Note: the PDK is modified. The flow below ran on IHP SG13G2 with a modified .lib file, in which the cells' delays, pin capacitances and power were randomly rescaled. The results are therefore not those of the original IHP SG13G2. The other PDK files (.lef, .gds, wire RC) are unchanged.

==> config.mk <==
export PLATFORM = ihp-sg13g2
export DESIGN_NAME = pixel_frame_writer
export DESIGN_NICKNAME = d
export VERILOG_FILES = /design/src/rtl/pixel_writer_pkg.sv /design/src/rtl/word_fifo.sv /design/src/rtl/pixel_frame_writer.sv
export SDC_FILE = /design/constraint.sdc
export NUM_CORES = 1
export LEC_CHECK = 0
export BUFFER_PORTS_ARGS = -buffer_cell sg13g2_buf_2
export CAP_MARGIN = 20
export CORE_MARGIN = 20
export CORE_UTILIZATION = 55
export CTS_CLUSTER_SIZE = 5
export DETAILED_ROUTE_END_ITERATION = 8
export LIB_FILES = /design/modified/sg13g2_stdcell_typ_1p20V_25C.lib
export PLACE_DENSITY = 0.77
export SETUP_SLACK_MARGIN = 0.15
export SLEW_MARGIN = 10
export SYNTH_ARGS = -nofsm -noshare
export SYNTH_HDL_FRONTEND = slang
export SYNTH_SLANG_ARGS = --single-unit
==> constraint.sdc <==
create_clock -name clk -period 3.8 [get_ports clk]
set_input_delay 0.76 -clock clk [delete_from_list [all_inputs] [get_ports clk]]
set_output_delay 0.76 -clock clk [all_outputs]
set_load 0.03 [all_outputs]
==> src/rtl/pixel_writer_pkg.sv <==
// Shared types for the pixel frame writer: controller states and the
// word record that travels through the write FIFO.
package pixel_writer_pkg;

    localparam int BYTES_PER_WORD = 4;
    localparam int WORD_ADDR_W    = 32;

    typedef enum logic [1:0] {
        IDLE,
        RUN,
        FLUSH,
        DONE
    } state_t;

    typedef struct packed {
        logic [WORD_ADDR_W-1:0]    addr;
        logic [31:0]               data;
        logic [BYTES_PER_WORD-1:0] strb;
    } wr_word_t;

endpackage

==> src/rtl/word_fifo.sv <==
// Show-ahead FIFO of wr_word_t: the head entry is visible whenever not empty.
// A pop in the same cycle frees a slot for a push even when full.
module word_fifo
    import pixel_writer_pkg::*;
#(
    parameter int DEPTH = 8
) (
    input  logic     clk,
    input  logic     rst,
    input  logic     i_push,
    input  wr_word_t i_push_word,
    input  logic     i_pop,
    output wr_word_t o_head,
    output logic     o_full,
    output logic     o_empty
);

    localparam int PTR_W = $clog2(DEPTH);

    logic [PTR_W:0] r_wr_ptr;
    logic [PTR_W:0] r_rd_ptr;
    wr_word_t       r_mem [DEPTH];
    logic           w_do_push;
    logic           w_do_pop;

    assign o_empty   = (r_wr_ptr == r_rd_ptr);
    assign o_full    = (r_wr_ptr[PTR_W] != r_rd_ptr[PTR_W]) &&
                       (r_wr_ptr[PTR_W-1:0] == r_rd_ptr[PTR_W-1:0]);
    assign w_do_pop  = i_pop && !o_empty;
    assign w_do_push = i_push && (!o_full || w_do_pop);
    assign o_head    = r_mem[r_rd_ptr[PTR_W-1:0]];

    always_ff @(posedge clk or posedge rst) begin
        if (rst) begin
            r_wr_ptr <= '0;
            r_rd_ptr <= '0;
        end else begin
            if (w_do_push) r_wr_ptr <= r_wr_ptr + 1'b1;
            if (w_do_pop)  r_rd_ptr <= r_rd_ptr + 1'b1;
        end
    end

    // Storage carries no reset; only the pointers define what is valid.
    always_ff @(posedge clk) begin
        if (w_do_push) r_mem[r_wr_ptr[PTR_W-1:0]] <= i_push_word;
    end

endmodule

==> src/rtl/pixel_frame_writer.sv <==
// Captures one frame of streamed 8-bit pixels, packs them little-endian into
// 32-bit words and writes them to consecutive word addresses via a FIFO.
module pixel_frame_writer
    import pixel_writer_pkg::*;
#(
    parameter int FIFO_DEPTH = 8,
    parameter int ADDR_W     = 32
) (
    input  logic              clk,
    input  logic              rst,
    input  logic              start,
    input  logic [11:0]       size_x,
    input  logic [11:0]       size_y,
    input  logic [ADDR_W-1:0] base_addr,
    input  logic [7:0]        pixel_in,
    input  logic              pixel_valid,
    output logic              wr_valid,
    input  logic              wr_ready,
    output logic [ADDR_W-1:0] wr_addr,
    output logic [31:0]       wr_data,
    output logic [3:0]        wr_strb,
    output logic              busy,
    output logic              done,
    output logic              overflow
);

    state_t            r_state;
    logic [23:0]       r_total;
    logic [ADDR_W-1:0] r_base;
    logic [23:0]       r_pix_cnt;
    logic [21:0]       r_word_idx;
    logic [31:0]       r_pack_data;
    logic [3:0]        r_pack_strb;
    logic              r_busy;
    logic              r_done;
    logic              r_overflow;

    logic [23:0]       w_total_in;
    logic [1:0]        w_lane;
    logic              w_accept;
    logic              w_last;
    logic              w_complete;
    logic [31:0]       w_word_data;
    logic [3:0]        w_word_strb;
    logic [ADDR_W-1:0] w_word_addr;
    logic              w_full;
    logic              w_empty;
    logic              w_pop;
    logic              w_fifo_push;
    logic              w_drop;
    wr_word_t          w_push_word;
    wr_word_t          w_head;
    logic              w_unused_base_lsbs;

    assign w_unused_base_lsbs = ^base_addr[1:0];

    assign w_total_in  = {12'd0, size_x} * {12'd0, size_y};
    assign w_lane      = r_pix_cnt[1:0];
    assign w_accept    = (r_state == RUN) && pixel_valid;
    assign w_last      = (r_pix_cnt == r_total - 24'd1);
    assign w_complete  = w_accept && ((w_lane == 2'd3) || w_last);
    assign w_word_data = r_pack_data | ({24'd0, pixel_in} << {w_lane, 3'b000});
    assign w_word_strb = r_pack_strb | (4'b0001 << w_lane);
    assign w_word_addr = r_base + ADDR_W'({r_word_idx, 2'b00});

    assign w_pop       = !w_empty && wr_ready;
    assign w_fifo_push = w_complete && (!w_full || w_pop);
    assign w_drop      = w_complete && w_full && !w_pop;

    assign w_push_word.addr = WORD_ADDR_W'(w_word_addr);
    assign w_push_word.data = w_word_data;
    assign w_push_word.strb = w_word_strb;

    word_fifo #(
        .DEPTH(FIFO_DEPTH)
    ) u_fifo (
        .clk        (clk),
        .rst        (rst),
        .i_push     (w_fifo_push),
        .i_push_word(w_push_word),
        .i_pop      (w_pop),
        .o_head     (w_head),
        .o_full     (w_full),
        .o_empty    (w_empty)
    );

    // Head is masked to zero while empty so the port idles at its reset values.
    assign wr_valid = !w_empty;
    assign wr_addr  = w_empty ? '0 : w_head.addr[ADDR_W-1:0];
    assign wr_data  = w_empty ? '0 : w_head.data;
    assign wr_strb  = w_empty ? '0 : w_head.strb;
    assign busy     = r_busy;
    assign done     = r_done;
    assign overflow = r_overflow;

    always_ff @(posedge clk or posedge rst) begin
        if (rst) begin
            r_state     <= IDLE;
            r_total     <= '0;
            r_base      <= '0;
            r_pix_cnt   <= '0;
            r_word_idx  <= '0;
            r_pack_data <= '0;
            r_pack_strb <= '0;
            r_busy      <= 1'b0;
            r_done      <= 1'b0;
            r_overflow  <= 1'b0;
        end else begin
            case (r_state)
                IDLE: begin
                    r_done <= 1'b0;
                    if (start) begin
                        r_total     <= w_total_in;
                        r_base      <= {base_addr[ADDR_W-1:2], 2'b00};
                        r_pix_cnt   <= '0;
                        r_word_idx  <= '0;
                        r_pack_data <= '0;
                        r_pack_strb <= '0;
                        r_overflow  <= 1'b0;
                        r_busy      <= 1'b1;
                        r_state     <= (w_total_in == 24'd0) ? FLUSH : RUN;
                    end
                end
                RUN: begin
                    if (w_accept) begin
                        r_pix_cnt <= r_pix_cnt + 24'd1;
                        if (w_complete) begin
                            r_word_idx  <= r_word_idx + 22'd1;
                            r_pack_data <= '0;
                            r_pack_strb <= '0;
                        end else begin
                            r_pack_data <= w_word_data;
                            r_pack_strb <= w_word_strb;
                        end
                        if (w_drop) r_overflow <= 1'b1;
                        if (w_last) r_state <= FLUSH;
                    end
                end
                FLUSH: begin
                    if (w_empty) begin
                        r_state <= DONE;
                        r_done  <= 1'b1;
                    end
                end
                DONE: begin
                    r_done  <= 1'b0;
                    r_busy  <= 1'b0;
                    r_state <= IDLE;
                end
                default: r_state <= IDLE;
            endcase
        end
    end

endmodule

==> ihp-sg13g2_excerpts/config.mk <==
# From ihp-sg13g2/config.mk (excerpt)
# The design's config.mk overrides what is set with ?=.
export DONT_USE_CELLS += \
sg13g2_lgcp_1 \
sg13g2_sighold \
sg13g2_slgcp_1 \
sg13g2_dfrbp_2
export CORE_MARGIN ?= 17.5
export PLACE_DENSITY ?= 0.65
export MIN_ROUTING_LAYER    ?= Metal2
export MAX_ROUTING_LAYER    ?= Metal5
==> ihp-sg13g2_excerpts/tech.lef <==
# From ihp-sg13g2/lef/sg13g2_tech.lef (excerpt)
LAYER Metal2
  TYPE ROUTING ;
  DIRECTION VERTICAL ;
  PITCH 0.48 ;
  WIDTH 0.20 ;
END Metal2
LAYER Metal3
  TYPE ROUTING ;
  DIRECTION HORIZONTAL ;
  PITCH 0.42 ;
  WIDTH 0.20 ;
END Metal3
LAYER Metal4
  TYPE ROUTING ;
  DIRECTION VERTICAL ;
  PITCH 0.48 ;
  WIDTH 0.20 ;
END Metal4
LAYER Metal5
  TYPE ROUTING ;
  DIRECTION HORIZONTAL ;
  PITCH 0.42 ;
  WIDTH 0.20 ;
END Metal5
# From ihp-sg13g2/lef/sg13g2_stdcell.lef (excerpt)
SITE CoreSite
  CLASS CORE ;
  SIZE 0.48 BY 3.78 ;
END CoreSite
==> ihp-sg13g2_excerpts/setRC.tcl <==
# From ihp-sg13g2/setRC.tcl (excerpt)
# kohm/um and pF/um, for estimates until the routed wires are extracted.
set_layer_rc -layer Metal2 -resistance 2.53519E-03 -capacitance 1.69121E-04
set_layer_rc -layer Metal3 -resistance 1.54329E-03 -capacitance 1.82832E-04
set_layer_rc -layer Metal4 -resistance 6.31424E-04 -capacitance 1.66454E-04
set_layer_rc -layer Metal5 -resistance 6.84051E-04 -capacitance 8.57431E-05
set_wire_rc -signal -resistance 2.07259E-03 -capacitance 1.73072E-04
set_wire_rc -clock -resistance 2.48603E-03 -capacitance 1.44812E-04
==> ihp-sg13g2_excerpts/modified/cells.lib <==
/* modified .lib: these are not the original PDK's values */
/* An excerpt, not the whole library; the values are the modified ones that the flow read. Cells:
   for some kinds of gate, the type with the most instances after synthesis of run 1. Some cells of
   the worst setup path after layout of run 1 are included. Some of that path's arcs have their
   delay table, with only the index points near the path's slews and loads. Where several tables fit
   an arc's edges, the slowest sets its delay; tables that set no delay on this path are left out.
   Further tables are examples, with their first few index points only. Everything else is left out.
   */
/* /design/modified/sg13g2_stdcell_typ_1p20V_25C.lib (modified) */
library (sg13g2_stdcell_typ_1p20V_25C) {
  delay_model : table_lookup;
  capacitive_load_unit (1,pf);
  leakage_power_unit : "1pW";
  time_unit : "1ns";
  voltage_unit : "1V";
  input_threshold_pct_fall : 50;
  input_threshold_pct_rise : 50;
  nom_voltage : 1.2;
  output_threshold_pct_fall : 50;
  output_threshold_pct_rise : 50;
  slew_lower_threshold_pct_fall : 20;
  slew_lower_threshold_pct_rise : 20;
  slew_upper_threshold_pct_fall : 80;
  slew_upper_threshold_pct_rise : 80;
  power_lut_template (POWER_7x7ds1) {
    variable_1 : input_transition_time;
    variable_2 : total_output_net_capacitance;
  }
  lu_table_template (TIMING_DELAY_7x7ds1) {
    variable_1 : input_net_transition;
    variable_2 : total_output_net_capacitance;
  }
  power_lut_template (passive_POWER_7x1ds1) {
    variable_1 : input_transition_time;
  }
  cell (sg13g2_a21oi_1) {
    area : 9.072;
    cell_leakage_power : 128.214;
    pin (Y) {
      direction : "output";
      function : "!((A1*A2)+B1)";
      max_capacitance : 0.3;
      timing () {
        related_pin : "A1";
        timing_sense : negative_unate;
        timing_type : combinational;
        cell_rise (TIMING_DELAY_7x7ds1) {
          index_1 ("0.0186, 0.0966, 0.174");
          index_2 ("0.001, 0.0234");
          values ( \
            "0.0361209, 0.137601", \
            "0.0559388, 0.162595", \
            "0.0667872, 0.183608" \
          );
        }
      }
    }
    pin (A1) {
      direction : "input";
      capacitance : 0.0030742;
    }
    pin (A2) {
      direction : "input";
      capacitance : 0.00311048;
    }
    pin (B1) {
      direction : "input";
      capacitance : 0.00293586;
    }
  }
  cell (sg13g2_and2_1) {
    area : 9.072;
    cell_leakage_power : 199.535;
    pin (X) {
      direction : "output";
      function : "(A*B)";
      max_capacitance : 0.3;
    }
    pin (A) {
      direction : "input";
      capacitance : 0.00292394;
    }
    pin (B) {
      direction : "input";
      capacitance : 0.00291654;
    }
  }
  cell (sg13g2_and3_2) {
    area : 12.7008;
    pin (X) {
      direction : "output";
      function : "(A*B*C)";
      max_capacitance : 0.6;
      timing () {
        related_pin : "C";
        timing_sense : positive_unate;
        timing_type : combinational;
        cell_rise (TIMING_DELAY_7x7ds1) {
          index_1 ("0.0186, 0.0966, 0.174");
          index_2 ("0.001, 0.0468");
          values ( \
            "0.160014, 0.273819", \
            "0.198442, 0.312602", \
            "0.227732, 0.343483" \
          );
        }
      }
    }
    pin (A) {
      direction : "input";
      capacitance : 0.00293763;
    }
    pin (B) {
      direction : "input";
      capacitance : 0.00290255;
    }
    pin (C) {
      direction : "input";
      capacitance : 0.00290702;
    }
  }
  cell (sg13g2_buf_1) {
    area : 7.2576;
    cell_leakage_power : 218.428;
    pin (X) {
      direction : "output";
      function : "A";
      max_capacitance : 0.3;
      timing () {
        related_pin : "A";
        timing_sense : positive_unate;
        timing_type : combinational;
        cell_rise (TIMING_DELAY_7x7ds1) {
          index_1 ("0.0186, 0.0966");
          index_2 ("0.001, 0.0234, 0.039");
          values ( \
            "0.0467188, 0.108396, 0.149358", \
            "0.0779958, 0.140274, 0.181302" \
          );
        }
      }
    }
    pin (A) {
      direction : "input";
      capacitance : 0.00208232;
    }
  }
  cell (sg13g2_dfrbpq_1) {
    area : 48.9888;
    cell_leakage_power : 1041.45;
    pin (Q) {
      direction : "output";
      function : "IQ";
      max_capacitance : 0.3;
      timing () {
        related_pin : "CLK";
        timing_sense : non_unate;
        timing_type : rising_edge;
        cell_fall (TIMING_DELAY_7x7ds1) {
          index_1 ("0.0186, 0.0966");
          index_2 ("0.001, 0.0234");
          values ( \
            "0.141942, 0.192389", \
            "0.176542, 0.227105" \
          );
        }
      }
    }
    pin (CLK) {
      direction : "input";
      capacitance : 0.00321283;
      internal_power () {
        rise_power (passive_POWER_7x1ds1) {
          index_1 ("0.0186, 0.0966, 0.174");
          values ( \
            "0.0159074, 0.0153511, 0.0153891" \
          );
        }
      }
    }
    pin (D) {
      direction : "input";
      capacitance : 0.00164676;
    }
    pin (RESET_B) {
      direction : "input";
      capacitance : 0.00590053;
    }
    ff (IQ,IQN) {
      clear : "RESET_B'";
      clocked_on : "CLK";
      next_state : "D";
    }
  }
  cell (sg13g2_inv_1) {
    area : 5.4432;
    cell_leakage_power : 74.9738;
    pin (Y) {
      direction : "output";
      function : "!(A)";
      max_capacitance : 0.3;
      timing () {
        related_pin : "A";
        timing_sense : negative_unate;
        timing_type : combinational;
        cell_rise (TIMING_DELAY_7x7ds1) {
          index_1 ("0.0186, 0.0966, 0.174");
          index_2 ("0.001, 0.0234");
          values ( \
            "0.0222099, 0.0916887", \
            "0.0430201, 0.137569", \
            "0.053416, 0.173912" \
          );
        }
      }
    }
    pin (A) {
      direction : "input";
      capacitance : 0.00223661;
    }
  }
  cell (sg13g2_mux4_1) {
    area : 38.1024;
    cell_leakage_power : 902.052;
    pin (X) {
      direction : "output";
      function : "(A0*(!S0*!S1))+(A1*(S0*!S1))+(A2*(!S0*S1))+(A3*(S0*S1))";
      max_capacitance : 0.3;
      timing () {
        related_pin : "A0";
        timing_sense : positive_unate;
        timing_type : combinational;
        cell_rise (TIMING_DELAY_7x7ds1) {
          index_1 ("0.0186, 0.0966, 0.174");
          index_2 ("0.001, 0.0234");
          values ( \
            "0.0921203, 0.145507", \
            "0.114199, 0.167676", \
            "0.132662, 0.186775" \
          );
        }
      }
    }
    pin (A0) {
      direction : "input";
      capacitance : 0.00311629;
    }
    pin (A1) {
      direction : "input";
      capacitance : 0.00309091;
    }
    pin (A2) {
      direction : "input";
      capacitance : 0.00311478;
    }
    pin (A3) {
      direction : "input";
      capacitance : 0.00318395;
    }
    pin (S0) {
      direction : "input";
      capacitance : 0.00923863;
    }
    pin (S1) {
      direction : "input";
      capacitance : 0.00562022;
    }
  }
  cell (sg13g2_nand2_1) {
    area : 7.2576;
    cell_leakage_power : 161.679;
    pin (Y) {
      direction : "output";
      function : "!(A*B)";
      max_capacitance : 0.3;
      internal_power () {
        related_pin : "B";
        rise_power (POWER_7x7ds1) {
          index_1 ("0.0186, 0.0966");
          index_2 ("0.001, 0.0234, 0.039");
          values ( \
            "0.00324167, 0.00348686, 0.00344584", \
            "0.00298816, 0.00326064, 0.00326927" \
          );
        }
      }
    }
    pin (A) {
      direction : "input";
      capacitance : 0.00274163;
    }
    pin (B) {
      direction : "input";
      capacitance : 0.00282921;
    }
  }
  cell (sg13g2_nand2b_2) {
    area : 14.5152;
    pin (Y) {
      direction : "output";
      function : "!(!A_N*B)";
      max_capacitance : 0.6;
      timing () {
        related_pin : "A_N";
        timing_sense : positive_unate;
        timing_type : combinational;
        cell_fall (TIMING_DELAY_7x7ds1) {
          index_1 ("0.0186, 0.0966");
          index_2 ("0.001, 0.0468, 0.078");
          values ( \
            "0.0715816, 0.159998, 0.216728", \
            "0.104029, 0.192636, 0.249439" \
          );
        }
      }
    }
    pin (A_N) {
      direction : "input";
      capacitance : 0.0020897;
    }
    pin (B) {
      direction : "input";
      capacitance : 0.00533488;
    }
  }
  cell (sg13g2_nor2_1) {
    area : 7.2576;
    cell_leakage_power : 120.239;
    pin (Y) {
      direction : "output";
      function : "!(A+B)";
      max_capacitance : 0.3;
      timing () {
        related_pin : "B";
        timing_sense : negative_unate;
        timing_type : combinational;
        cell_rise (TIMING_DELAY_7x7ds1) {
          index_1 ("0.0186, 0.0966");
          index_2 ("0.001, 0.0234");
          values ( \
            "0.0304816, 0.14438", \
            "0.0501537, 0.174742" \
          );
        }
      }
    }
    pin (A) {
      direction : "input";
      capacitance : 0.00325353;
    }
    pin (B) {
      direction : "input";
      capacitance : 0.00312339;
    }
  }
  cell (sg13g2_o21ai_1) {
    area : 9.072;
    cell_leakage_power : 226.686;
    pin (Y) {
      direction : "output";
      function : "!((A1+A2)*B1)";
      max_capacitance : 0.3;
      timing () {
        related_pin : "B1";
        timing_sense : negative_unate;
        timing_type : combinational;
        when : "(!A1 * A2)";
        cell_rise (TIMING_DELAY_7x7ds1) {
          index_1 ("0.0186, 0.0966");
          index_2 ("0.001, 0.0234");
          values ( \
            "0.0243765, 0.0965926", \
            "0.0464926, 0.136948" \
          );
        }
      }
      internal_power () {
        related_pin : "B1";
        rise_power (POWER_7x7ds1) {
          index_1 ("0.0186, 0.0966, 0.174");
          index_2 ("0.001, 0.0234");
          values ( \
            "0.00169162, 0.0022046", \
            "0.00153842, 0.00196884", \
            "0.00168653, 0.00182435" \
          );
        }
      }
    }
    pin (A1) {
      direction : "input";
      capacitance : 0.00377614;
    }
    pin (A2) {
      direction : "input";
      capacitance : 0.00374147;
    }
    pin (B1) {
      direction : "input";
      capacitance : 0.00359479;
    }
  }
  cell (sg13g2_or2_1) {
    area : 9.072;
    cell_leakage_power : 190.726;
    pin (X) {
      direction : "output";
      function : "(A+B)";
      max_capacitance : 0.3;
      timing () {
        related_pin : "B";
        timing_sense : positive_unate;
        timing_type : combinational;
        cell_rise (TIMING_DELAY_7x7ds1) {
          index_1 ("0.0186, 0.0966");
          index_2 ("0.001, 0.0234");
          values ( \
            "0.0532345, 0.120172", \
            "0.0880919, 0.155741" \
          );
        }
      }
    }
    pin (A) {
      direction : "input";
      capacitance : 0.00207375;
    }
    pin (B) {
      direction : "input";
      capacitance : 0.00192958;
    }
  }
  cell (sg13g2_tiehi) {
    area : 7.2576;
    cell_leakage_power : 99.293;
    pin (L_HI) {
      direction : "output";
      function : "1";
    }
  }
  cell (sg13g2_xnor2_1) {
    area : 14.5152;
    cell_leakage_power : 247.354;
    pin (Y) {
      direction : "output";
      function : "!(A^B)";
      max_capacitance : 0.3;
    }
    pin (A) {
      direction : "input";
      capacitance : 0.00652128;
    }
    pin (B) {
      direction : "input";
      capacitance : 0.00590244;
    }
  }
  cell (sg13g2_xor2_1) {
    area : 14.5152;
    pin (X) {
      direction : "output";
      function : "(A^B)";
      max_capacitance : 0.3;
      timing () {
        related_pin : "B";
        timing_sense : positive_unate;
        timing_type : combinational;
        when : "!A";
        cell_fall (TIMING_DELAY_7x7ds1) {
          index_1 ("0.0186, 0.0966");
          index_2 ("0.001, 0.0234, 0.039");
          values ( \
            "0.0712488, 0.124851, 0.155819", \
            "0.0987166, 0.15359, 0.184823" \
          );
        }
      }
    }
    pin (A) {
      direction : "input";
      capacitance : 0.00666451;
    }
    pin (B) {
      direction : "input";
      capacitance : 0.00595731;
    }
  }
}
# results with the modified .lib
### After elaboration in Yosys (flattened, before gate mapping)

Memories as Yosys holds them, arrays and structs flattened.
Cells that the tools add are included.

| word-level totals | value |
|---|---|
| logic and storage cells | 100 |
| memories kept | 1 |
| input bits | 69 |
| flip-flop bits (word level) | 149 |
| RAM bits | 544 |
| output and inout bits | 72 |

Memories:

| name | words | bits a word | rd ports | clocked after memory_dff | write ports | RTL line | text |
|---|---|---|---|---|---|---|---|
| u_fifo.r_mem | 8 | 68 | 1 | 0 | 1 | word_fifo.sv:22 | `wr_word_t r_mem [DEPTH];` |

| operators by class | value |
|---|---|
| equality and inequality tests | 14 |
| shift-type cells | 2 |
| $add $sub $neg | 6 |
| multiply operators | 1 |
| multiplexer cells | 34 |
| reduce and logical (&&, ||, !) cells | 28 |
| bitwise logic cells | 2 |

Operators by type and width:

| cell | count |
|---|---|
| $mux 32 | 5 |
| $mux 22 | 3 |
| $pmux 32 s2 | 1 |
| $mux 24 | 2 |
| $pmux 24 s2 | 1 |
| $pmux 22 s2 | 1 |
| $add 32x24->32 | 1 |
| $or 32x32->32 | 1 |
| $shl 8x5->32 | 1 |
| $add 24x1->24 const B | 1 |
| $eq 24x24->1 | 1 |
| $logic_not 24->1 | 1 |
| $mul 12x12->24 | 1 |
| $sub 24x1->24 const B | 1 |
| $add 22x1->22 const B | 1 |
| $mux 4 | 4 |
| $reduce_and 4->1 | 3 |
| $mux 2 | 5 |
| $ne 2x2->1 const B | 5 |
| $logic_and 1x1->1 | 9 |
| $add 4x1->4 const B | 2 |
| $pmux 2 s4 | 1 |
| $pmux 4 s2 | 1 |
| $mux 1 | 7 |
| other kinds (16) | 28 |

### Longest topological paths before layout

Gate-level depths: netlist of run 1.

| depth | value |
|---|---|
| word-level depth | 9 |
| gate-level depth with buffers | 31 |
| depth with buffers taken out | 21 |

### Modules after synthesis

A second synthesis of run 1 with hierarchy kept.

| second synthesis, totals | value |
|---|---|
| cells, all modules | 3832 |
| area total of the unflattened synthesis | 74940.0 sq um |

Modules (own cells, without submodules):

| module | cells an instance | times used | area each (sq um) | sequential area each (sq um) |
|---|---|---|---|---|
| word_fifo | 1527 | 1 | 46114.8 | 27041.8 |
| pixel_frame_writer | 2305 | 1 | 28825.2 | 6907.4 |

### Worst setup path after synthesis of run 1

Ideal clock, no wire load.

| path | value |
|---|---|
| path type | input -> register |
| from | input size_x[0] |
| to | register r_state[0] |
| setup slack | 0.121 ns |
| arrival time | 3.571 ns |
| stages | 29 |
| required time | 3.692 ns |
| library setup time | 0.108 ns |
| path buffers | 8 |
| path through | buf_4 > and2_1 > buf_2 > and3_2 > buf_2 > xnor2_1 > xnor2_1 > xnor2_1 > buf_2 > a22oi_1 > buf_1 > and2_1 > buf_2 > and2_1 > o21ai_1 > and4_1 > a21oi_2 > nand4_1 > nand4_1 > buf_4 > o21ai_1 > and2_1 > buf_8 > or4_1 > nand4_1 > nand3b_1 > nor4_2 > a22oi_1 > a21o_1 |

| between the ends | value |
|---|---|
| longest elaborated chain between the ends | 5 |

RTL lines:

| element | RTL line | text |
|---|---|---|
| start, declared | pixel_frame_writer.sv:12 | `input logic [11:0] size_x,` |
| $mul 12x12->24 | pixel_frame_writer.sv:57 | `assign w_total_in = {12'd0, size_x} * {12'd0, size_y};` |
| $logic_not 24->1 | pixel_frame_writer.sv:121 | `r_state <= (w_total_in == 24'd0) ? FLUSH : RUN;` |
| $mux 2 | pixel_frame_writer.sv:121 |  |
| $mux 2 | pixel_frame_writer.sv:112 | `if (start) begin` |
| $pmux 2 s4 | pixel_frame_writer.sv:109 | `case (r_state)` |
| end signal, assigned | pixel_frame_writer.sv:121 |  |
| end, declared | pixel_frame_writer.sv:27 | `state_t r_state;` |

No other way between the ends. The select of a mux whose other input is x is not followed.
A chain may end at the register's enable or synchronous reset.

### Final worst setup path of run 1

| path | value |
|---|---|
| from | register r_total[3] |
| to | register r_word_idx[21] |

| between the ends | value |
|---|---|
| longest elaborated chain between the ends | 6 |

RTL lines:

| element | RTL line | text |
|---|---|---|
| start, declared | pixel_frame_writer.sv:28 | `logic [23:0] r_total;` |
| start signal, assigned | pixel_frame_writer.sv:113 | `r_total <= w_total_in;` |
| $sub 24x1->24 | pixel_frame_writer.sv:60 | `assign w_last = (r_pix_cnt == r_total - 24'd1);` |
| $eq 24x24->1 | pixel_frame_writer.sv:60 |  |
| $logic_or 1x1->1 | pixel_frame_writer.sv:61 | `assign w_complete = w_accept && ((w_lane == 2'd3) \|\| w_last);` |
| $logic_and 1x1->1 | pixel_frame_writer.sv:61 |  |
| $ne 2x2->1 (no source line) | n/a |  |
| $reduce_and 4->1 (no source line) | n/a |  |
| end signal, assigned | pixel_frame_writer.sv:128 | `r_word_idx <= r_word_idx + 22'd1;` |
| end, declared | pixel_frame_writer.sv:31 | `logic [21:0] r_word_idx;` |

No other way between the ends.

### The excerpt's cells in the synthesized netlist of run 1

Instances and area:

| cell | count | total area (sq um) |
|---|---|---|
| nand2_1 | 941 | 6829.4 |
| o21ai_1 | 723 | 6559.1 |
| dfrbpq_1 | 677 | 33165.4 |
| buf_1 | 427 | 3099.0 |
| xnor2_1 | 237 | 3440.1 |
| nor2_1 | 194 | 1408.0 |
| a21oi_1 | 192 | 1741.8 |
| mux4_1 | 132 | 5029.5 |
| xor2_1 | 121 | 1756.3 |
| and2_1 | 70 | 635.0 |
| inv_1 | 52 | 283.0 |
| or2_1 | 51 | 462.7 |
| and3_2 | 4 | 50.8 |
| tiehi | 1 | 7.3 |
| types not in the excerpt (25) | 577 | 7023.9 |
| all cells | 4399 | 71491.3 |

### Cell delays on the worst setup path of the routed design of run 1

Loads are pin plus wire capacitance. Wire resistance can move a delay away from a plain table lookup.

| launch | value |
|---|---|
| path type | register -> register |
| launch clock arrival | 0.3638 ns |

Arcs:

| cell | pins | edge in and out | wire delay to the input (ns) | input slew (ns) | output load (pF) | cell delay (ns) | arrival at the output (ns) |
|---|---|---|---|---|---|---|---|
| dfrbpq_1 | CLK to Q | rise to fall | 0.0000 | 0.0190 | 0.0232 | 0.1920 | 0.5558 |
| nor4_2 | A to Y | fall to rise | 0.0003 | 0.0712 | 0.0098 | 0.1558 | 0.7119 |
| nand4_1 | A to Y | rise to fall | 0.0001 | 0.1239 | 0.0103 | 0.1441 | 0.8561 |
| or4_1 | C to X | fall to fall | 0.0001 | 0.1308 | 0.0157 | 0.2640 | 1.1202 |
| or4_1 | D to X | fall to fall | 0.0002 | 0.0858 | 0.0110 | 0.2057 | 1.3261 |
| nand2b_2 | A_N to Y | fall to fall | 0.0001 | 0.0674 | 0.0249 | 0.1379 | 1.4641 |
| nor4_2 | D to Y | fall to rise | 0.0001 | 0.0773 | 0.0130 | 0.1318 | 1.5961 |
| nor2b_2 | B_N to Y | rise to rise | 0.0001 | 0.1438 | 0.0124 | 0.1425 | 1.7387 |
| nor2b_2 | B_N to Y | rise to rise | 0.0001 | 0.0619 | 0.0106 | 0.1100 | 1.8488 |
| nand3_1 | B to Y | rise to fall | 0.0001 | 0.0571 | 0.0049 | 0.0766 | 1.9255 |
| o21ai_1 | B1 to Y | fall to rise | 0.0000 | 0.0656 | 0.0032 | 0.0460 | 1.9715 |
| nand4_1 | A to Y | rise to fall | 0.0000 | 0.0661 | 0.0088 | 0.1160 | 2.0875 |
| nand2b_1 | B to Y | fall to rise | 0.0001 | 0.1118 | 0.0131 | 0.0861 | 2.1738 |
| and2_1 | B to X | rise to rise | 0.0000 | 0.0682 | 0.0085 | 0.1457 | 2.3195 |
| or2_1 | B to X | rise to rise | 0.0000 | 0.0693 | 0.0231 | 0.1422 | 2.4618 |
| and4_1 | A to X | rise to rise | 0.0005 | 0.1039 | 0.0139 | 0.2485 | 2.7108 |
| and2_2 | B to X | rise to rise | 0.0002 | 0.1019 | 0.0224 | 0.2026 | 2.9136 |
| and3_2 | C to X | rise to rise | 0.0005 | 0.0819 | 0.0225 | 0.2447 | 3.1587 |
| and4_2 | D to X | rise to rise | 0.0003 | 0.0907 | 0.0176 | 0.2949 | 3.4538 |
| nand3_1 | C to Y | rise to fall | 0.0003 | 0.0915 | 0.0082 | 0.1075 | 3.5616 |
| xor2_1 | B to X | fall to fall | 0.0001 | 0.0905 | 0.0054 | 0.1072 | 3.6689 |
| nor2_1 | B to Y | fall to rise | 0.0000 | 0.0543 | 0.0044 | 0.0578 | 3.7267 |

| end of the path | value |
|---|---|
| arrival time | 3.7268 ns |
| required time | 4.0466 ns |
| setup slack | 0.3198 ns |

# results with the modified .lib
==> flow_summary.yaml, run 1 <==
global_routing:
  grt_pass1_vias: 32662
  grt_max_degree: 17
  grtUsageTotal: 0.112
  antenna_found_initial: 0
  grt_first_pass_wirelength_um: 221000
  grt_overflow: 0
sta:
  fin_ws_ns: 0.320
  fin_crit_ns: 3.48
  slew_violations: 0
  finalSetupTns_ns: 0
  finalSetupViolCount: 0
  drv_fanout: 1
  slew_headroom: 0.804
  final-hold-violation-count: 0
  rsz0062_at_grt: "true"
  fmax_mhz: 287
  clock_skew_ns: 0.0331
  tightestPinTransition_ns: 0.492
  post-route-period-util: 0.916
run:
  maxCapViolCount: 0
critical_path:
  path_max_fanout: 5
  start_kind: "flop"
  critPathTopFamily: "simple AND/OR/NAND/NOR gates"
  required_ns: 4.05
  cp_cell_sequence: "nor4_2, nand4_1, or4_1, or4_1, nand2b_2, nor4_2, nor2b_2, nor2b_2, nand3_1, o21ai_1, nand4_1, nand2b_1, and2_1, or2_1, and4_1, and2_2, and3_2, and4_2, nand3_1, xor2_1, nor2_1"
  crit_type: "flop to flop"
  cp.arrival_ns: 3.73
  slowest_stage: "and4_2"
  cp-end-kind: "flop"
  crit_buf_inv: 0
  cp_slowest_stage_delay_ns: 0.29
floorplanning:
  boundaryPins: 141
  start_util: 0.559
  die_x_um: 401
  core_mm2: 0.128
  rows: 94
  die_h_um: 401
  n_tap_cell: 0
  die_area_mm2: 0.160
layout:
  final_area_mm2: 0.0856
  area_delta_synth_final_pct: 19.7
  final_nets: 5410
  diodes: 0
  fin_cells: 5348
  layout-drive-gt1-share: 0.0783
placement:
  portBuffers: 136
  gp_congestion: 0.487
  dp.cells: 5117
  placed_cell_area_mm2: 0.0764
  pre_cts_slack_ns: -0.0468
  hpwl_um: 102000
synthesis:
  synth_area_mm2: 0.0715
  syn_area_per_cell_um2: 16.3
  ys_ff_latch: 677
  ys.flop_type: "dfrbpq_1"
  synth_cells: 4399
  yosysUniqueCellTypes: 39
  synth_warnings: 1
  synth_seq_area_share: 0.464
cts:
  cts_made_buffers: 185
  postCtsHoldBufs: 0
  clock_latency_ns: 0.38
  htree_levels: 5
  cts.sink_count: 677
  clockBufferDepth: 4
  cts.reportedPaths.clkPinSlew_ns: 0.02
  cts_root_buffer: "buf_16"
  cts_tree: "done"
route:
  routed_wl_um: 142000
  drc: 0
  drt_iter0_drc: 1953
  vias: 33079
  ant_nets: 0
  drt_pass1_iterations: 5
  wl_per_cell_um: 26.5
  viasPerCell: 6.19
pwr:
  leakagePower_uw: 5.82
  peakVddDrop_v: 0.0107
  p_per_area_mw_per_mm2: 473
worst_hold_path:
  hp-class: "flop to flop"
status:
  status: "finished with violations"
  violations: "fanout limit"
==> per-stage QoR <==
stage	total power (uW)	hold slack [ns]	util
2_1_floorplan	26900	0.233	-
3_3_place_gp	28800	0.241	0.597
3_5_place_dp	29000	0.244	0.597
4_1_cts	40300	0.250	0.666
5_1_grt	41700	0.260	0.669
6_report	40500	0.255	0.669
==> sequential cells by signal (all words and copies together), names as in the netlist <==
register / count
busy: 1
done: 1
overflow: 1
r_base: 30
r_pack_data: 32
r_pack_strb: 4
r_pix_cnt: 24
r_state: 2
r_total: 24
r_word_idx: 22
u_fifo.r_mem: 528
u_fifo.r_rd_ptr: 4
u_fifo.r_wr_ptr: 4
==> cell families after synthesis <==
| group | Yosys count | synth area share |
|---|---|---|
| AOI/OAI and AO/OA | 1004 | 0.131 |
| xor gates and xnor gates | 358 | 0.0727 |
| buffers and inverters | 595 | 0.0705 |
| DFF | 677 | 0.464 |
| muxes | 191 | 0.0853 |
| other | 2 | 0.000203 |
| and+or+nand+nor | 1572 | 0.176 |
==> cell type report <==
cell class	instances	area, um^2
inverters	53	292
clock inverters	1	10.9
repair buffers	769	6170
tie cells	530	3850
fillers	5794	42400
multi-input cells	3125	33300
flip-flops and latches	677	33200
clock buffers	193	8750
==> synth_stat cells (21+ instances only) <==
| cell | number | area (um^2) |
|---|---|---|
| buf_8 | 21 | 495 |
| a21oi_1 | 192 | 1740 |
| buf_1 | 427 | 3100 |
| nand2b_1 | 43 | 390 |
| nor3_1 | 66 | 599 |
| mux4_1 | 132 | 5030 |
| inv_1 | 52 | 283 |
| o21ai_1 | 723 | 6560 |
| buf_2 | 73 | 662 |
| nand3_1 | 57 | 517 |
| nand2_1 | 941 | 6830 |
| dfrbpq_1 | 677 | 33200 |
| a21o_1 | 34 | 432 |
| nor2_1 | 194 | 1410 |
| nor2b_1 | 29 | 263 |
| nand4_1 | 46 | 501 |
| a22oi_1 | 39 | 423 |
| and2_1 | 70 | 635 |
| xor2_1 | 121 | 1760 |
| xnor2_1 | 237 | 3440 |
| or2_1 | 51 | 463 |
| mux2_1 | 59 | 1070 |
==> metal layers <==
| metal | routed length, um | GRT usage | up-vias |
|---|---|---|---|
| Metal1 | - | - | 16797 |
| Metal2 | 78700 | 0.293 | 15336 |
| Metal3 | 57000 | 0.165 | 933 |
| Metal4 | 5920 | 0.00417 | 13 |
| Metal5 | 62 | 0 | - |
==> cells in the final DEF, fill, tap and decap left out, drive strengths merged <==
cell    netlist  final
buf         542    962
nand2       943    943
o21ai       723    723
dfrbpq      677    677
tiehi         1    528
xnor2       237    237
nor2        194    194
a21oi       193    193
mux4        132    132
xor2        121    121
and2         70     70
nor3         66     66
mux2         59     59
nand3        57     57
inv          53     54
or2          51     51
nand4        46     46
nand2b       43     43
a22oi        39     39
a21o         34     34
nor2b        31     31
nand3b       19     19
and3         16     16
a221oi       15     15
nor4         15     15
and4         10     10
or4           7      7
or3           4      4
tielo         1      2
==> worst min-delay path, cell delays in order (launching register included) <==
cell and delay, ns:
dfrbpq_1 0.16, a21oi_1 0.03, nor2_1 0.03
==> final timing paths <==
| check | from | endpoint | slack (ns) | depth (start not counted) |
|---|---|---|---|---|
| worst max register to register | r_total[3]$_DFFE_PP0P_ | r_word_idx[21]$_DFFE_PP0P_ | 0.32 | 21 |
| min in group asynchronous | rst | r_pix_cnt[23]$_DFFE_PP0P_ | 0.87 | 3 |
| max in group asynchronous | rst | r_base[29]$_DFFE_PP0P_ | 2.24 | 5 |
| worst max-delay path | r_total[3]$_DFFE_PP0P_ | r_word_idx[21]$_DFFE_PP0P_ | 0.32 | 21 |
| worst min register to register | r_pack_strb[1]$_DFFE_PP0P_ | r_pack_strb[1]$_DFFE_PP0P_ | 0.25 | 2 |
| worst min-delay path | r_pack_strb[1]$_DFFE_PP0P_ | r_pack_strb[1]$_DFFE_PP0P_ | 0.25 | 2 |
==> power by group <==
| part | internal [uW] | switching, uW |
|---|---|---|
| clock network | 8410 | 2820 |
| registers | 17400 | 771 |
| logic | 6070 | 5030 |
==> timing repair <==
action	4_1_cts	5_1_grt
setup endpoints to repair	28	220
setup buffers	3	34
resized for setup	0	13
pin swaps	3	21
No activity file was read; power rests on OpenSTA's default activity.
==> run 2, diff against run 1 <==
--- a/config.mk
+++ b/config.mk
@@ -8,11 +8,10 @@
 export BUFFER_PORTS_ARGS = -buffer_cell sg13g2_buf_2
 export CAP_MARGIN = 20
 export CORE_MARGIN = 20
-export CORE_UTILIZATION = 55
+export CORE_UTILIZATION = 45
 export CTS_CLUSTER_SIZE = 5
 export DETAILED_ROUTE_END_ITERATION = 8
 export LIB_FILES = /design/modified/sg13g2_stdcell_typ_1p20V_25C.lib
-export PLACE_DENSITY = 0.77
 export SETUP_SLACK_MARGIN = 0.15
 export SLEW_MARGIN = 10
 export SYNTH_ARGS = -nofsm -noshare
# results with the modified .lib
==> run 2 against run 1 <==
- the flow still finishes with violations (fanout limit)
- combinational power hardly changed
- global-route usage is 2.3 points lower
- sequential power hardly changed
- worst hold slack worse by 0.0047 ns
- maximum frequency is 1.6% higher
- sequential share of layout area hardly changed
- wire length is 5.0% lower
- cell count is 0.11% lower
- first-iteration DRC count is 25% lower
- count of clock-buffer cells in the layout stayed put
- register-to-register slack better by 0.06 ns
- power is 0.70% lower
- largest cell class unchanged
- largest power group unchanged
- highest routed layer is now Metal4
==> flow_summary.yaml, run 2 (same netlist as run 1, synthesis figures left out) <==
status:
  status: "finished with violations"
  violations: "fanout limit"
pwr:
  p_switching_uw: 8400
  peakVddDrop_v: 0.0176
  p_int_uw: 31800
  combinationalPowerShare: 0.271
  p_clk_frac: 0.279
  p_seq_frac: 0.450
  total_power_uw: 40200
  p_sw_frac: 0.209
  leakagePower_uw: 8.77
  p_per_area_mw_per_mm2: 469
cts:
  cts.reportedPaths.clkPinSlew_ns: 0.02
  cts_made_buffers: 185
  cts_root_buffer: "buf_16"
  htree_levels: 5
  clock_latency_ns: 0.37
  cts_tree: "done"
  clockBufferDepth: 4
  cts.sink_count: 677
placement:
  hpwl_um: 103000
  pre_cts_slack_ns: -0.0704
  gp_congestion: 0.475
  portBuffers: 136
route:
  wl_metal4_um: 2890
  wl_metal3_um: 57100
  routed_wl_um: 135000
  ant_nets: 0
  drt_iter0_drc: 1468
  wl_per_cell_um: 25.2
  drc: 0
  drt_pass1_iterations: 5
  vias: 31258
  drt-metal2-wl_um: 74600
  viasPerCell: 5.85
floorplanning:
  core_mm2: 0.157
  die_h_um: 439
  die_area_mm2: 0.192
  rows: 104
  boundaryPins: 141
  n_tap_cell: 0
  start_util: 0.456
  die_x_um: 439
global_routing:
  grt_overflow: 0
  grt_pass1_vias: 31698
  grtUsageTotal: 0.0893
  grt_first_pass_wirelength_um: 209000
  grt_max_degree: 17
  antenna_found_initial: 0
critical_path:
  worstRegToRegCells: 21
  ff2ff_setup_slack_ns: 0.38
  r2r_start: "r_total[1]$_DFFE_PP0P_"
  cp-end-kind: "flop"
  start_kind: "flop"
  path_max_fanout: 5
  timing.rr.end: "r_word_idx[21]$_DFFE_PP0P_"
  crit_start: "r_total[1]$_DFFE_PP0P_"
  cp.arrival_ns: 3.67
  crit_type: "flop to flop"
  required_ns: 4.04
sta:
  slew_headroom: 0.778
  fin_crit_ns: 3.42
  post-route-period-util: 0.901
  rsz0062_at_grt: "true"
  finalSetupTns_ns: 0
  finalSetupViolCount: 0
  drv_fanout: 1
  final-hold-violation-count: 0
  clock_skew_ns: 0.0146
  fmax_mhz: 292
  fin_ws_ns: 0.375
  slew_violations: 0
  tightestPinTransition_ns: 0.557
layout:
  area_delta_synth_final_pct: 19.8
  final_common_cell: "nand2_1"
  diodes: 0
  final_nets: 5404
  largest_reg_flops: 528
  layout_common_cells: "nand2_1 (940), o21ai_1 (723), dfrbpq_1 (677), buf_1 (556), tiehi (528)"
  layout-drive-gt1-share: 0.0794
worst_hold_path:
  min_from: "r_pack_strb[0]$_DFFE_PP0P_"
  min_to: "r_pack_strb[0]$_DFFE_PP0P_"
  hold_depth: 2
  hp-class: "flop to flop"
run:
  maxCapViolCount: 0
[run 2: cell count changes in the layout (fill, tap and decap cells not counted), moves of 3 or more]
cell	previous run	this run
buf_2	181	171
buf_4	9	21
buf_1	567	556
buf_8	12	15
[run 2: worst max path at each step]
stage	to	slack, ns	cells after the start
final	r_word_idx[21]$_DFFE_PP0P_	0.38	21
after global routing	r_word_idx[21]$_DFFE_PP0P_	0.10	21
after CTS	r_word_idx[21]$_DFFE_PP0P_	0.22	21
after detailed placement	r_state[0]$_DFFE_PP0P_	-0.07	24
after global placement	r_state[1]$_DFFE_PP0P_	0.004	24
after floorplan	r_state[0]$_DFFE_PP0P_	0.15	29
[run 2: routing by layer]
metal   vias to the layer above  share of wire  track usage
Metal5                        -              0            0
Metal1                    16785              -            -
Metal3                      413           0.42        0.142
Metal4                        0          0.021     0.000564
Metal2                    14060           0.55        0.222
[run 2: critical path, stage by stage, from the launching register on]
cell and delay, ns:
dfrbpq_1 0.20, nor4_2 0.16, nand4_1 0.13, or4_1 0.23, or4_1 0.21, nand2b_2 0.14, nor4_2 0.12, nor2b_2 0.14
nor2b_2 0.11, nand3_1 0.09, o21ai_1 0.05, nand4_1 0.15, nand2b_1 0.09, and2_1 0.14, or2_1 0.14, and4_2 0.30
and2_1 0.17, and3_2 0.25, and4_1 0.26, nand3_1 0.10, xor2_1 0.10, nor2_1 0.04
[run 2: final cells by class]
class                      instances  area (um^2)
timing repair buffer             763         6250
clock inverter                     1         10.9
inverter                          53          292
tie                              530         3850
fill                            8399        71000
multi-input combinational       3125        33300
sequential                       677        33200
clock buffer                     193         8750
[run 2: what timing repair did]
action / CTS / global route
resized for setup: 0 / 15
endpoints found under the setup margin: 0 / 213
setup buffers: 0 / 41
hold buffers: 0 / 0
hold endpoints to repair: 0 / 0
[run 2: stage by stage]
stage	cells	instance area [um^2]	util	hold WS, ns
after floorplan	4927	75300	-	0.233
after global placement	5107	76400	0.488	0.241
after detailed placement	5107	76400	0.488	0.243
after CTS	5301	85200	0.544	0.249
after global routing	5342	85600	0.547	0.265
final	5342	85600	0.547	0.250
[run 2: power by group through the flow]
stage,combinational (uW),clock [uW],sequential [uW]
after floorplan,9100,0,17800
after global placement,10700,0,18200
after detailed placement,10800,0,18200
after CTS,10900,11200,18100
after global routing,11800,11600,18200
final,10900,11200,18100
==> run 3, diff against run 2 <==
--- a/config.mk
+++ b/config.mk
@@ -12,6 +12,7 @@
 export CTS_CLUSTER_SIZE = 5
 export DETAILED_ROUTE_END_ITERATION = 8
 export LIB_FILES = /design/modified/sg13g2_stdcell_typ_1p20V_25C.lib
+export REMOVE_ABC_BUFFERS = 1
 export SETUP_SLACK_MARGIN = 0.15
 export SLEW_MARGIN = 10
 export SYNTH_ARGS = -nofsm -noshare
==> constraint.sdc (replaced) <==
create_clock -name clk -period 3 [get_ports clk]
set_input_delay 0.6 -clock clk [delete_from_list [all_inputs] [get_ports clk]]
set_output_delay 0.6 -clock clk [all_outputs]
set_load 0.03 [all_outputs]
# results with the modified .lib
==> run 3 against run 2 <==
- the flow finishes with violations (fanout limit, setup timing)
- sequential share of layout area decreased by 3.1 points
- clock power increased by 27%
- core utilization increased by 4.8 points
- worst hold slack improved by 0.0037 ns
- maximum frequency increased by 2.0%
- cell area increased by 8.8%
- critical path type unchanged
- largest power group unchanged
==> flow_summary.yaml, run 3 (same netlist as run 1, synthesis figures left out) <==
status:
  status: "finished with violations"
  violations: "fanout limit, setup timing"
critical_path:
  slowest_stage: "dfrbpq_1"
  start_kind: "flop"
  required_ns: 3.23
  crit_type: "flop to flop"
  cp_slowest_stage_delay_ns: 0.22
  path_max_fanout: 8
  crit_start: "r_base[4]$_DFFE_PP0P_"
  cp_common_cell: "buf_2"
  cp.arrival_ns: 3.59
  r2r_start: "r_base[4]$_DFFE_PP0P_"
  cp-end-kind: "flop"
worst_hold_path:
  hp-class: "flop to flop"
  min_from: "r_pack_strb[0]$_DFFE_PP0P_"
placement:
  dp.cells: 5511
  hpwl_um: 107000
  pre_cts_slack_ns: -0.665
  gp_congestion: 0.491
  portBuffers: 136
cts:
  postCtsHoldBufs: 0
  cts_tree: "done"
  cts.reportedPaths.clkPinSlew_ns: 0.02
  cts_made_buffers: 185
  clock_latency_ns: 0.36
  cts_root_buffer: "buf_16"
  cts.sink_count: 677
  clockBufferDepth: 4
  htree_levels: 5
layout:
  nFillCells: 8014
  fin_util: 0.595
  largest_reg_flops: 528
  fin_cells: 6018
  final_nets: 6080
  diodes: 0
  final_common_cell: "buf_1"
  layout_common_cells: "buf_1 (988), nand2_1 (911), o21ai_1 (723), dfrbpq_1 (674), tiehi (528)"
  layout-drive-gt1-share: 0.122
  area_delta_synth_final_pct: 30.3
route:
  drt_pass1_iterations: 5
  viasPerCell: 5.73
  drt_iter0_drc: 1714
  vias: 34474
  ant_nets: 0
  routed_wl_um: 149000
  drc: 0
  wl_per_cell_um: 24.8
sta:
  slew_violations: 0
  tightestPinTransition_ns: 0.439
  fin_crit_ns: 3.36
  fin_ws_ns: -0.358
  final-hold-violation-count: 0
  clock_skew_ns: 0.0166
  slew_headroom: 0.825
  fmax_mhz: 298
  finalSetupViolCount: 63
  post-route-period-util: 1.12
  rsz0062_at_grt: "true"
  drv_fanout: 1
pwr:
  peakVddDrop_v: 0.0299
  leakagePower_uw: 8.21
  total_power_uw: 53000
  p_per_area_mw_per_mm2: 568
floorplanning:
  start_util: 0.456
  n_tap_cell: 0
  die_area_mm2: 0.192
  rows: 104
  boundaryPins: 141
  core_mm2: 0.157
  die_x_um: 439
  die_h_um: 439
global_routing:
  grtUsageTotal: 0.0969
  grt_max_degree: 17
  grt_pass1_vias: 34624
  grt_first_pass_wirelength_um: 229000
  grt_overflow: 0
  antenna_found_initial: 1
run:
  maxCapViolCount: 0
run 3: final timing paths:
check                                                 endpoint  slack [ns]  cells after the start
worst max-delay path             u_fifo.r_mem[7][43]$_DFFE_PP_       -0.36                     42
worst min-delay path                r_pack_strb[0]$_DFFE_PP0P_        0.25                      2
worst max register to register   u_fifo.r_mem[7][43]$_DFFE_PP_       -0.36                     42
worst min register to register      r_pack_strb[0]$_DFFE_PP0P_        0.25                      2
max in group asynchronous       u_fifo.r_wr_ptr[3]$_DFFE_PP0P_        1.55                      5
min in group asynchronous            r_pix_cnt[22]$_DFFE_PP0P_        0.89                      3
run 3: worst max-delay path, delay by kind of cell (launching register included):
kind / cells / cell delay [ns]
XOR/XNOR: 1 / 0.14
buffers and inverters: 35 / 2.44
AO/OA/AOI/OAI: 4 / 0.33
flip-flops: 1 / 0.22
AND/OR/NAND/NOR: 2 / 0.13
run 3: layout make-up:
cell class,instances,area (um^2),area share
clock buffer,193,8750,0.0940
multi-input combinational,3125,33600,0.361
sequential,677,33200,0.356
timing repair buffer,1439,13500,0.145
inverter,53,292,0.00313
clock inverter,1,10.9,0.000117
tie,530,3850,0.0413
run 3: stage by stage:
step,area [um^2],hold slack (ns),TNS (ns)
2_1_floorplan,70600,0.233,-2606.71
3_3_place_gp,79900,0.241,-6.34
3_5_place_dp,79900,0.245,-9.32
4_1_cts,91200,0.250,-0.297
5_1_grt,93200,0.263,-26.55
6_report,93200,0.254,-11.76
run 3: per-layer routing:
metal | GRT usage | routed length (um)
Metal5 | 0 | 24
Metal4 | 0.00399 | 7280
Metal2 | 0.244 | 81100
Metal3 | 0.149 | 61100
run 3: repair_timing:
item / 4_1_cts / 5_1_grt
pin swaps: 121 / 124
gates resized for setup: 97 / 242
setup endpoints to repair: 218 / 531
setup buffers: 246 / 67
run 3: where the power goes:
| part | switching (uW) | internal, uW |
|---|---|---|
| clock | 3530 | 10600 |
| combinational | 6910 | 8930 |
| sequential | 896 | 22000 |
| total | 11300 | 41600 |
